$ cat config.mk
export PLATFORM = asap7
export DESIGN_NAME = mux_4to1_rr
export DESIGN_NICKNAME = d
export VERILOG_FILES = /design/src/rtl/mux_4to1_rr.sv
export SDC_FILE = /design/constraint.sdc
export NUM_CORES = 1
export LEC_CHECK = 0
export ABC_CLOCK_PERIOD_IN_PS = 260
export BUFFER_PORTS_ARGS = -buffer_cell BUFx4_ASAP7_75t_R
export CAP_MARGIN = 20
export CORE_MARGIN = 1
export CORE_UTILIZATION = 48
export CORNER = BC
export DETAILED_ROUTE_END_ITERATION = 10
export HOLD_SLACK_MARGIN = 12.0
export PLACE_DENSITY_LB_ADDON = 0.05
export SLEW_MARGIN = 10
export SYNTH_ARGS = -nofsm -noshare
export SYNTH_HDL_FRONTEND = slang
export SYNTH_SLANG_ARGS = --single-unit
$ cat constraint.sdc
# times in ps, capacitances in fF
create_clock -name clk -period 260 [get_ports clk]
set_clock_uncertainty 15 [all_clocks]
set_input_delay 52 -clock clk [delete_from_list [all_inputs] [get_ports clk]]
set_output_delay 52 -clock clk [all_outputs]
set_load 0.5 [all_outputs]
$ cat src/rtl/mux_4to1_rr.sv
// Four-channel round-robin merge with valid/ready on every channel and a
// registered output stage that tags each word with its source index.
module mux_4to1_rr #(
    parameter int width = 8
) (
    input  logic             clk,
    input  logic             rst_n,
    input  logic [width-1:0] i0,
    input  logic [width-1:0] i1,
    input  logic [width-1:0] i2,
    input  logic [width-1:0] i3,
    input  logic             i0_valid,
    input  logic             i1_valid,
    input  logic             i2_valid,
    input  logic             i3_valid,
    output logic             i0_ready,
    output logic             i1_ready,
    output logic             i2_ready,
    output logic             i3_ready,
    output logic [width-1:0] o,
    output logic [1:0]       o_sel,
    output logic             o_valid,
    input  logic             o_ready,
    output logic             o_dbg_state,
    output logic [1:0]       o_dbg_rr_ptr
);

    // Handshake: a word moves on a rising edge exactly when valid and ready
    // are both high on that channel. ready never looks at the channel's data.

    typedef enum logic {
        ST_EMPTY = 1'b0,
        ST_FULL  = 1'b1
    } state_t;

    state_t           r_state;
    state_t           w_state_nxt;
    logic [width-1:0] r_data;
    logic [1:0]       r_sel;
    logic [1:0]       r_rr_ptr;

    logic [3:0]       w_valid;
    logic [3:0]       w_ready;
    logic             w_load_en;
    logic             w_grant;
    logic [1:0]       w_gnt_idx;
    logic [width-1:0] w_gnt_data;

    assign w_valid   = {i3_valid, i2_valid, i1_valid, i0_valid};
    assign w_load_en = (r_state == ST_EMPTY) | o_ready;

    // First valid channel at or after r_rr_ptr, wrapping modulo 4.
    always_comb begin
        w_grant   = 1'b0;
        w_gnt_idx = r_rr_ptr;
        for (int k = 0; k < 4; k++) begin
            if (!w_grant && w_valid[r_rr_ptr + 2'(k)]) begin
                w_grant   = 1'b1;
                w_gnt_idx = r_rr_ptr + 2'(k);
            end
        end
        if (!w_load_en || !rst_n) begin
            w_grant = 1'b0;
        end
    end

    always_comb begin
        w_ready = 4'b0000;
        if (w_grant) begin
            w_ready = 4'b0001 << w_gnt_idx;
        end
    end

    assign i0_ready = w_ready[0];
    assign i1_ready = w_ready[1];
    assign i2_ready = w_ready[2];
    assign i3_ready = w_ready[3];

    always_comb begin
        w_gnt_data = i0;
        case (w_gnt_idx)
            2'd0:    w_gnt_data = i0;
            2'd1:    w_gnt_data = i1;
            2'd2:    w_gnt_data = i2;
            default: w_gnt_data = i3;
        endcase
    end

    always_comb begin
        w_state_nxt = r_state;
        case (r_state)
            ST_EMPTY: if (w_grant) w_state_nxt = ST_FULL;
            ST_FULL:  if (o_ready && !w_grant) w_state_nxt = ST_EMPTY;
            default:  w_state_nxt = ST_EMPTY;
        endcase
    end

    always_ff @(posedge clk or negedge rst_n) begin
        if (!rst_n) begin
            r_state <= ST_EMPTY;
        end else begin
            r_state <= w_state_nxt;
        end
    end

    // Data, tag and pointer only move on a grant, so a held word is bit-stable.
    always_ff @(posedge clk or negedge rst_n) begin
        if (!rst_n) begin
            r_data   <= '0;
            r_sel    <= 2'b00;
            r_rr_ptr <= 2'b00;
        end else if (w_grant) begin
            r_data   <= w_gnt_data;
            r_sel    <= w_gnt_idx;
            r_rr_ptr <= w_gnt_idx + 2'd1;
        end
    end

    assign o            = r_data;
    assign o_sel        = r_sel;
    assign o_valid      = (r_state == ST_FULL);
    assign o_dbg_state  = r_state;
    assign o_dbg_rr_ptr = r_rr_ptr;

endmodule
---- After elaboration in Yosys (flattened, before gate mapping) ----
Cells that the tools add are included.
Widths: inputs -> output; s select.
storage, ports and cells
  register bits ........................... 13
  bits in latches ......................... 0
  memory bits (writable) .................. 0
  memory bits (read-only) ................. 0
  input bits .............................. 39
  memories kept ........................... 0
cells by class
  add/sub/neg operators ................... 4
  $mul .................................... 0
  div/mod/pow operators ................... 0
  order comparisons ....................... 4
  eq/ne operators ......................... 2
  shifts and indexed selects .............. 1
  mux-type cells .......................... 21
  bitwise gates (word level) .............. 2
  reduce and logical (&&, ||, !) cells .... 12
operators with widths
  kind                 number
  $pmux 8 s3           1
  $lt 2x3->1 const B   4
  $mux 1               11
  $bmux 1 s2           4
  $logic_not 1->1      6
  $mux 2               3
  $add 2x1->2 const B  2
  $add 2x2->2 const B  2
  $logic_and 1x1->1    4
  $mux 4               1
  $shl 1x2->4 const A  1
  $eq 2x1->1 const B   1
  $eq 2x2->1 const B   1
  $logic_not 2->1      1
  $pmux 1 s2           1
  $logic_or 1x1->1     1
  $not 1->1            1
  $or 1x1->1           1

---- Logic depth before layout (Yosys ltp) ----
Gate-level depths: netlist of the first run.
  depth after elaboration ................. 17
  gate-level depth with buffers ........... 8
  depth with buffers taken out ............ 6

---- Worst setup path after synthesis of the first run ----
Ideal clock, no wire load.
  kind .................................... input-to-output
  start ................................... in i2_valid
  end ..................................... out i0_ready
  arrival time ............................ 162.3 ps
  required time ........................... 193.0 ps
  path slack .............................. 30.7 ps
  cell stages on the path ................. 6
  path buffers ............................ 2
  cells stage by stage .................... BUFx6f -> OR4x1 -> AND2x2 -> OA21x2 -> BUFx2 -> AND2x2
between the ends
  longest elaborated chain between the ends .. 14
RTL lines
  element                                       line    RTL
  from (decl)                                   14      input logic i2_valid,
  $bmux 1 s2                                    57      if (!w_grant && w_valid[r_rr_ptr + 2'(k)]) begin
  $mux 1 (not written as such)                  57
  $mux 1                                        57
  $logic_not 1->1                               57
  $logic_and 1x1->1                             57
  $mux 1                                        57
  $logic_not 1->1                               57
  $logic_and 1x1->1                             57
  $mux 1                                        57
  $logic_not 1->1                               57
  $logic_and 1x1->1                             57
  $mux 2 / $mux 1 (equally long branches)       57
  $shl 1x2->4 / $mux 1 (equally long branches)  70, 62
  $mux 4 *                                      69      if (w_grant) begin
  to (decl)                                     16      output logic i0_ready,
Every way passes the cells marked *; elsewhere a longest branch is shown, timed or not. The select of a mux whose other input is x is not followed.

---- Final worst setup path of the first run ----
  start ................................... reg r_rr_ptr[1], in the netlist o_dbg_rr_ptr[1]
  end ..................................... out i1_ready
between the ends
  longest elaborated chain between the ends .. 14
RTL lines
  element                                                               line  RTL
  from (decl)                                                           40    logic [1:0] r_rr_ptr;
  from (signal assigned)                                                115   r_rr_ptr <= w_gnt_idx + 2'd1;
  parallel branches: the longest is 13 deep, another holds $add 2x1->2  --
  $mux 4 *                                                              69
  to (decl)                                                             17    output logic i1_ready,
Every way passes the cells marked *. The select of a mux whose other input is x is not followed.

==> results.toml, run 1 <==
[clock_tree]
cts_tree = "built"
clock-sinks = 13
cts_root_buffer = "BUFx2"
cts.htree.levels = 1
clock_path_buffers = 2
numCtsBuffers = 3
clk_pin_slew_ps = 18
insertion_delay_ps = 30

[synth]
postSynthCellCount = 115
synth_ff_type = "DFFASRHQNx1"
ys_async_sr_fraction_pct = 100
syn_area_per_cell_um2 = 0.133
yosysWarnings = 1
synth_largest_area_cell = "DFFASRHQNx1"
synth.area.top_cells = "DFFASRHQNx1 32%, AND2x2 9.2%, AO22x1 7.7%, AO21x1 6.3%, AO221x2 6.3%"
synth_area_um2 = 15.3
seq_area_frac_synth_pct = 32.3
synth.top_cell.area_share_pct = 32.3
yosysUniqueCellTypes = 30
synth-seq-cells = 13

[power]
pwr-share-clk_pct = 9.0
p_sw_mw = 0.168
cellInternalPower_mw = 0.342
ir_drop_mv = 11.6
seqPwrFrac_pct = 25.0
power_density_nw_per_um2 = 21700
p_leak_nw = 13.0
combinationalPowerShare_pct = 66.0
swShare_pct = 33.0

[timing]
hold_violations = 0
slew-limit-headroom_pct = 75.6
period_needed_ps = 258
setup_ws_ps = 2.20
worst_slew_pin_slew_ps = 77.9
slew_violations = 0
fin_crit_sh_pct = 99.2
hold_ws_ps = 18.3
finalSetupViolCount = 0
rsz0062_at_grt = "true"
fmax_mhz = 3880

[final_layout]
syn_to_final_growth_pct = 54.2
nFillCells = 175
diodes = 0
finalNetCount = 233
final_common_cell = "BUFx4"
final_cell_mix = "54 x BUFx4, 16 x AND2x2, 15 x INVx1"
final_cells = 233
drive_gt1_share_pct = 57.5

[floorplan]
start_util_pct = 50.8
dieHeight_um = 7.64
die_w_um = 7.64
ios = 57
rows = 20
die_area_um2 = 58.3
core-area_um2 = 30.0

[setup_path]
endpoint_kind = "output port"
start_kind = "register"
cp_data_arrival_time_ps = 191
worst-setup-path-type = "reg2out"
required_ps = 193
path_max_fanout = 6

[grt]
grt_pass1_wl_um = 638
grt_start_max_net_pins = 15
overflow = 0
track_usage_pct = 8.48
grt_pass1_vias = 1496

[routing]
antenna_left = 0
firstDrtPassIters = 2
drcViolationCount = 0
wl_per_cell_um = 1.70
wl_um = 396
drt_iter0_markers = 32
vias = 1426
via_per_inst = 6.12

[place]
gp_congestion = 0.517
hpwl_um = 321
dp.cells = 223
portBuffers = 56
place_ws_ps = 9.72

[run]
drv_cap = 0

[run_status]
status = "completed"

[hold_path]
hp-class = "in2async"
-- kinds of logic (layout without fill, tap and decap cells) --
| group | count (synthesis) | after routing | synth area share, % |
|---|---|---|---|
| other | 1 | 13 | 0.287 |
| buffers and inverters | 25 | 91 | 11.3 |
| and+or+nand+nor | 35 | 35 | 21.7 |
| DFF | 13 | 13 | 32.3 |
| AOI/OAI and AO/OA | 41 | 41 | 34.4 |
-- flip-flops by register name, indices dropped and copies added (netlist names) --
name	flops
o_dbg_rr_ptr	2
o	8
o_sel	2
o_dbg_state	1
-- Yosys cell counts (2+ instances only) --
library cell	number
AND2x2	16
AND2x4	2
AND3x1	4
AND4x1	4
AO21x1	11
AO221x2	6
AO22x1	9
AOI21x1	2
AOI22x1	2
BUFx2	3
BUFx6f	4
DFFASRHQNx1	13
INVx1	15
NOR2x1	3
OA21x2	2
OA22x2	3
OR3x1	3
-- routing by layer --
metal	track usage [%]	wire length [um]	vias up
M6	0	0	0
M7	0	0	-
M1	-	-	554
M4	3.11	42	36
M2	16.9	128	726
M5	4.04	30	0
M3	17.5	194	110
-- repair_timing --
item | CTS | global route
pin swaps | 3 | 5
resized for setup | 2 | 2
hold buffers | 0 | 0
hold endpoints to repair | 0 | 0
gates cloned | 0 | 0
setup endpoints to repair | 4 | 2
setup buffers | 5 | 1
-- worst paths after layout --
kind / startpoint / endpoint / slack (ps) / cells after the start
setup / recovery: o_dbg_rr_ptr[1]$_DFFE_PN0P_ / i1_ready / 2 / 7
hold / removal: rst_n / o[3]$_DFFE_PN0P_ / 18 / 2
setup reg to reg: o_dbg_rr_ptr[0]$_DFFE_PN0P_ / o[4]$_DFFE_PN0P_ / 40 / 7
hold reg to reg: o_sel[1]$_DFFE_PN0P_ / o_sel[1]$_DFFE_PN0P_ / 25 / 1
max in group asynchronous: rst_n / o_dbg_rr_ptr[0]$_DFFE_PN0P_ / 198 / 2
min in group clk: o_sel[1]$_DFFE_PN0P_ / o_sel[1]$_DFFE_PN0P_ / 25 / 1
-- worst max-delay path, stage by stage, from the launching register on --
cell         delay [ps]
DFFASRHQNx1          44
BUFx6f               17
BUFx3                14
OAI22x1               8
AO222x2              35
NOR2x1               12
AND2x2               17
BUFx4f               12
-- cell type report --
class,count,area (um^2),area share (%)
timing repair buffer,70,7.06,30.0
multi-input combinational,76,8.68,36.9
tap,40,1.17,4.96
clock buffer,4,0.292,1.24
inverter,17,0.831,3.53
tie,13,0.569,2.42
sequential,13,4.93,21.0
-- metrics by stage --
stage                     setup TNS, ps  util [%]  instance area, um^2  total power [mW]
final                                 0      78.3                 23.5             0.511
after global routing              -7.50      78.3                 23.5             0.528
after CTS                             0      77.9                 23.4             0.507
after detailed placement              0      74.8                 22.5             0.440
after global placement                0      74.8                 22.5             0.436
after floorplan                       0         -                 15.8             0.337
-- power groups by stage --
stage / Clock [mW] / Sequential, mW / Combinational [mW]
after floorplan: 0 / 0.126 / 0.211
after global placement: 0 / 0.138 / 0.298
after detailed placement: 0 / 0.139 / 0.301
after CTS: 0.0462 / 0.128 / 0.333
after global routing: 0.0492 / 0.129 / 0.349
final: 0.0458 / 0.128 / 0.337
Note: power is estimated with default switching activity, not from simulation.
==> run 2: changes to the inputs <==
--- a/config.mk
+++ b/config.mk
@@ -5,7 +5,7 @@
 export SDC_FILE = /design/constraint.sdc
 export NUM_CORES = 1
 export LEC_CHECK = 0
-export ABC_CLOCK_PERIOD_IN_PS = 260
+export ABC_CLOCK_PERIOD_IN_PS = 270
 export BUFFER_PORTS_ARGS = -buffer_cell BUFx4_ASAP7_75t_R
 export CAP_MARGIN = 20
 export CORE_MARGIN = 1
==> constraint.sdc (replaced) <==
# times in ps, capacitances in fF
create_clock -name clk -period 270 [get_ports clk]
set_clock_uncertainty 15 [all_clocks]
set_input_delay 54 -clock clk [delete_from_list [all_inputs] [get_ports clk]]
set_output_delay 54 -clock clk [all_outputs]
set_load 0.5 [all_outputs]
==> run 2 against run 1 <==
Compared with the run above: setup slack better by 2.4 ps; utilization is 0.68 points lower; die area stayed put; sequential share of layout area is 0.18 points higher; clock-buffer cell count stayed put; wire length is 2.3% lower; worst hold slack better by 2.0 ps; non-clock buffer count is 2 lower; first-iteration DRC count is 16% lower; combinational power is 6.2% lower; critical path depth stayed put.
==> results.toml, run 2 (same netlist as run 1, synthesis figures left out) <==
[place]
hpwl_um = 317
placed_cell_area_um2 = 22.2
portBuffers = 56
gp_congestion = 0.507

[timing]
hold_ws_ps = 20.3
hold_violations = 0
slew_violations = 0
finalSetupViolCount = 0
slew-limit-headroom_pct = 77.2
period_needed_ps = 265
rsz0062_at_grt = "false"
tns_ps = 0
worst_slew_pin_slew_ps = 73.0
fin_crit_sh_pct = 98.3
fmax_mhz = 3770

[grt]
overflow = 0
grt_pass1_wl_um = 600
grt_pass1_vias = 1396
grt_start_max_net_pins = 15
track_usage_pct = 8.06

[final_layout]
diodes = 0
regArea_um2 = 4.93
largest_reg_flops = 8
drive_gt1_share_pct = 57.1
syn_to_final_growth_pct = 52.9
multiInputGateArea_um2 = 8.68
finalNetCount = 231
nFillCells = 171
final_common_cell = "BUFx4"
design_area_um2 = 23.3
final_cell_mix = "54 x BUFx4, 16 x AND2x2, 15 x INVx1"

[clock_tree]
clock_path_buffers = 2
insertion_delay_ps = 30
numCtsBuffers = 3
cts.htree.levels = 1
clk_pin_slew_ps = 18
cts_root_buffer = "BUFx2"
cts_tree = "built"
clock-sinks = 13

[routing]
wl_um = 387
m4_length_um = 41
firstDrtPassIters = 4
antenna_left = 0
wl_m2_um = 120
drcViolationCount = 0
drt_iter0_markers = 27
via_per_inst = 6.23
m3_wirelength_um = 188
vias = 1439
wl_per_cell_um = 1.68

[setup_path]
start_kind = "register"
endpoint_kind = "output port"
cp_data_arrival_time_ps = 196
path_cells = "BUFx6f -> INVx6 -> AO22x2 -> AO222x2 -> NOR2x1 -> AND2x2 -> BUFx4f"
crit_cells = 7
worst-setup-path-type = "reg2out"
required_ps = 201
cp-endpoint = "i1_ready"
slowest_stage = "DFFASRHQNx1"
path_max_fanout = 6
worstReg2RegEnd = "o[1]$_DFFE_PN0P_"
rrSetupSlack_ps = 32
slowest_delay_ps = 44
startpoint = "o_dbg_rr_ptr[1]$_DFFE_PN0P_"
critPathTopFamily = "compound AO/OA/AOI/OAI gates"
crit-reg2reg-launch = "o_dbg_rr_ptr[0]$_DFFE_PN0P_"
crit_buf_inv = 3
reg2reg_depth = 8

[power]
power_density_nw_per_um2 = 20700
ir_drop_mv = 10.9
total_power_mw = 0.483
p_leak_nw = 12.8

[floorplan]
ios = 57
dieHeight_um = 7.64
die_area_um2 = 58.3
start_util_pct = 50.8
core-area_um2 = 30.0
rows = 20
die_w_um = 7.64

[run_status]
status = "completed"

[run]
drv_cap = 0

[hold_path]
hp-class = "in2async"
## run 2: cell types whose count changed in the layout (fill, tap and decap cells not counted)
cell / previous run / this run
BUFx3: 13 / 11
BUFx6f: 2 / 1
BUFx4f: 1 / 2
## run 2: repair_timing
item,CTS,global route
endpoints found under the setup margin,4,2
hold buffers,0,0
gates resized for setup,0,3
setup buffers,4,3
pin swaps,1,5
## run 2: metrics by stage
stage / cells / setup WS (ps) / utilization [%]
2_1_floorplan: 127 / 36.7 / -
6_report: 231 / 4.61 / 77.6
5_1_grt: 231 / 0.189 / 77.6
3_5_place_dp: 220 / 12.6 / 73.9
3_3_place_gp: 220 / 14.8 / 73.9
4_1_cts: 228 / 3.00 / 76.3
## run 2: how the worst min path moves through the flow
| stage | startpoint | endpoint | slack, ps | depth (start not counted) |
|---|---|---|---|---|
| 3_3_place_gp | o_sel[1]$_DFFE_PN0P_ | o_sel[1]$_DFFE_PN0P_ | 25 | 1 |
| 5_1_grt | rst_n | o[3]$_DFFE_PN0P_ | 19 | 2 |
| 6_report | rst_n | o[3]$_DFFE_PN0P_ | 20 | 2 |
| 2_1_floorplan | rst_n | o[0]$_DFFE_PN0P_ | 22 | 0 |
| 3_5_place_dp | o_sel[1]$_DFFE_PN0P_ | o_sel[1]$_DFFE_PN0P_ | 25 | 1 |
| 4_1_cts | rst_n | o[3]$_DFFE_PN0P_ | 21 | 2 |
## run 2: per-layer routing
layer | track usage [%] | vias up | share of wire, %
M7 | 0 | - | 0
M6 | 0 | 0 | 0
M2 | 15.0 | 734 | 31
M5 | 5.12 | 0 | 9.3
M1 | - | 550 | -
M3 | 15.9 | 115 | 49
M4 | 3.82 | 40 | 11
## run 2: area by class of cell
class / instances / share of cell area [%]
clock buffers: 4 / 1.25
inverters: 17 / 3.56
multi-input cells: 76 / 37.2
flip-flops and latches: 13 / 21.1
well taps: 40 / 5.00
tie cells: 13 / 2.44
repair buffers: 68 / 29.4
## run 2: power breakdown
group	internal, mW	switching [mW]
clock	0.0197	0.0241
sequential	0.110	0.0128
combinational	0.193	0.123
total	0.323	0.160
## run 2: worst register-to-register path: stages (launching register included)
cell	delay, ps
DFFASRHQNx1	54
BUFx3	22
AOI22x1	11
OA222x2	30
BUFx3	16
BUFx3	18
AND2x4	19
AO22x1	17
AO221x2	23
==> run 3: changes to the inputs <==
--- a/config.mk
+++ b/config.mk
@@ -8,8 +8,9 @@
 export ABC_CLOCK_PERIOD_IN_PS = 270
 export BUFFER_PORTS_ARGS = -buffer_cell BUFx4_ASAP7_75t_R
 export CAP_MARGIN = 20
+export CORE_ASPECT_RATIO = 0.7
 export CORE_MARGIN = 1
-export CORE_UTILIZATION = 48
+export CORE_UTILIZATION = 40
 export CORNER = BC
 export DETAILED_ROUTE_END_ITERATION = 10
 export HOLD_SLACK_MARGIN = 12.0
==> run 3 against run 2 <==
Compared with the run above: wire length grew 12%; clock-buffer cell count is the same; maximum frequency grew 0.23%; utilization shrank 13 points; first-iteration DRC count grew to 3.0 times the previous value; flip-flop and latch count is the same; sequential share of layout area grew 0.093 points; non-clock buffer count shrank 1; final area shrank 0.44%; critical path depth shrank 1; highest routed layer unchanged.
==> results.toml, run 3 (same netlist as run 1, synthesis figures left out) <==
[setup_path]
path_max_fanout = 7
cp_data_arrival_time_ps = 196
required_ps = 201
start_kind = "register"
worst-setup-path-type = "reg2out"
endpoint_kind = "output port"

[clock_tree]
clock_path_buffers = 2
insertion_delay_ps = 31
cts.htree.levels = 1
cts_hold_buffers = 0
cts_root_buffer = "BUFx2"
clk_pin_slew_ps = 19
clock-sinks = 13
cts_tree = "built"
numCtsBuffers = 3

[floorplan]
start_util_pct = 42.7
die_w_um = 9.38
core-area_um2 = 35.7
die_area_um2 = 67.2
rows = 18
ios = 57
dieHeight_um = 7.17

[place]
hpwl_um = 347
portBuffers = 56
gp_congestion = 0.519
dp.cells = 216

[run]
drv_cap = 0

[routing]
drt_iter0_markers = 82
antenna_left = 0
vias = 1465
via_per_inst = 6.48
wl_per_cell_um = 1.92
wl_um = 433
drcViolationCount = 0
firstDrtPassIters = 2

[power]
power_density_nw_per_um2 = 21000
pwr-share-clk_pct = 9.1
ir_drop_mv = 4.14
combinationalPowerShare_pct = 65.9
p_leak_nw = 12.8
p_sw_mw = 0.164
seqPwrFrac_pct = 25.0
swShare_pct = 33.5
cellInternalPower_mw = 0.324

[grt]
grt_pass1_wl_um = 672
overflow = 0
grt_start_max_net_pins = 15
grt_pass1_vias = 1430
track_usage_pct = 8.06

[hold_path]
hp-class = "in2async"

[timing]
slew-limit-headroom_pct = 74.5
fin_crit_sh_pct = 98.1
slew_violations = 0
rsz0062_at_grt = "false"
finalSetupViolCount = 0
worst_slew_pin_slew_ps = 81.5
hold_violations = 0
fmax_mhz = 3780
tns_ps = 0
period_needed_ps = 265

[run_status]
status = "completed"

[final_layout]
finalNetCount = 230
largest_reg_flops = 8
diodes = 0
post-route-util_pct = 65.0
drive_gt1_share_pct = 57.4
final_cell_mix = "55 x BUFx4, 16 x AND2x2, 15 x INVx1"
final_cells = 226
syn_to_final_growth_pct = 52.2
final_common_cell = "BUFx4"
-- run 3: what timing repair did --
item	in CTS	in global routing
setup endpoints to repair	3	2
gates resized for setup	1	2
pin swaps	0	4
setup buffers	2	4
-- run 3: final timing paths --
kind	from	slack, ps	end	cells past startpoint
hold / removal	rst_n	22	o_dbg_state$_DFF_PN0_	2
max in group asynchronous	rst_n	205	o[5]$_DFFE_PN0P_	2
hold reg to reg	o_sel[1]$_DFFE_PN0P_	26	o_sel[1]$_DFFE_PN0P_	1
setup / recovery	o_dbg_rr_ptr[0]$_DFFE_PN0P_	5	i0_ready	6
setup reg to reg	o_dbg_rr_ptr[1]$_DFFE_PN0P_	42	o[4]$_DFFE_PN0P_	8
min in group clk	o_sel[1]$_DFFE_PN0P_	26	o_sel[1]$_DFFE_PN0P_	1
-- run 3: power by group through the flow --
stage / registers, mW / clock network [mW] / logic [mW]
detailed placement: 0.133 / 0 / 0.282
floorplan: 0.121 / 0 / 0.203
global placement: 0.133 / 0 / 0.280
CTS: 0.122 / 0.0453 / 0.306
finish: 0.122 / 0.0446 / 0.321
global route: 0.123 / 0.0469 / 0.334
-- run 3: area by class of cell --
| type | count | area [um^2] |
|---|---|---|
| inverter | 17 | 0.831 |
| tap | 36 | 1.05 |
| fill | 194 | 12.5 |
| sequential | 13 | 4.93 |
| clock buffer | 4 | 0.292 |
| tie | 13 | 0.569 |
| multi-input combinational | 76 | 8.73 |
| timing repair buffer | 67 | 6.81 |
-- run 3: per-stage QoR --
| stage | worst slack, ps | hold slack [ps] | instance area, um^2 | total power, mW |
|---|---|---|---|---|
| global placement | 12.8 | 25.6 | 22.1 | 0.413 |
| CTS | 0.445 | 23.0 | 22.7 | 0.473 |
| finish | 5.23 | 22.5 | 23.2 | 0.488 |
| detailed placement | 8.80 | 26.1 | 22.1 | 0.415 |
| global route | 0.140 | 23.3 | 23.2 | 0.504 |
| floorplan | 36.7 | 22.1 | 15.8 | 0.324 |
-- run 3: critical path, stage by stage, from the launching register on --
cell and delay [ps]:
DFFASRHQNx1 51, BUFx6f 20, AOI22x1 10, OA222x2 35, NOR2x1 14, AND2x2 16
BUFx4 17
-- run 3: routing by layer --
layer / track usage (%) / up-vias / wire length (um)
M7: 0 / - / 0
M3: 14.9 / 136 / 187
M2: 17.9 / 749 / 153
M4: 3.85 / 32 / 60
M5: 2.99 / 0 / 31
M1: - / 548 / -
M6: 0 / 0 / 0
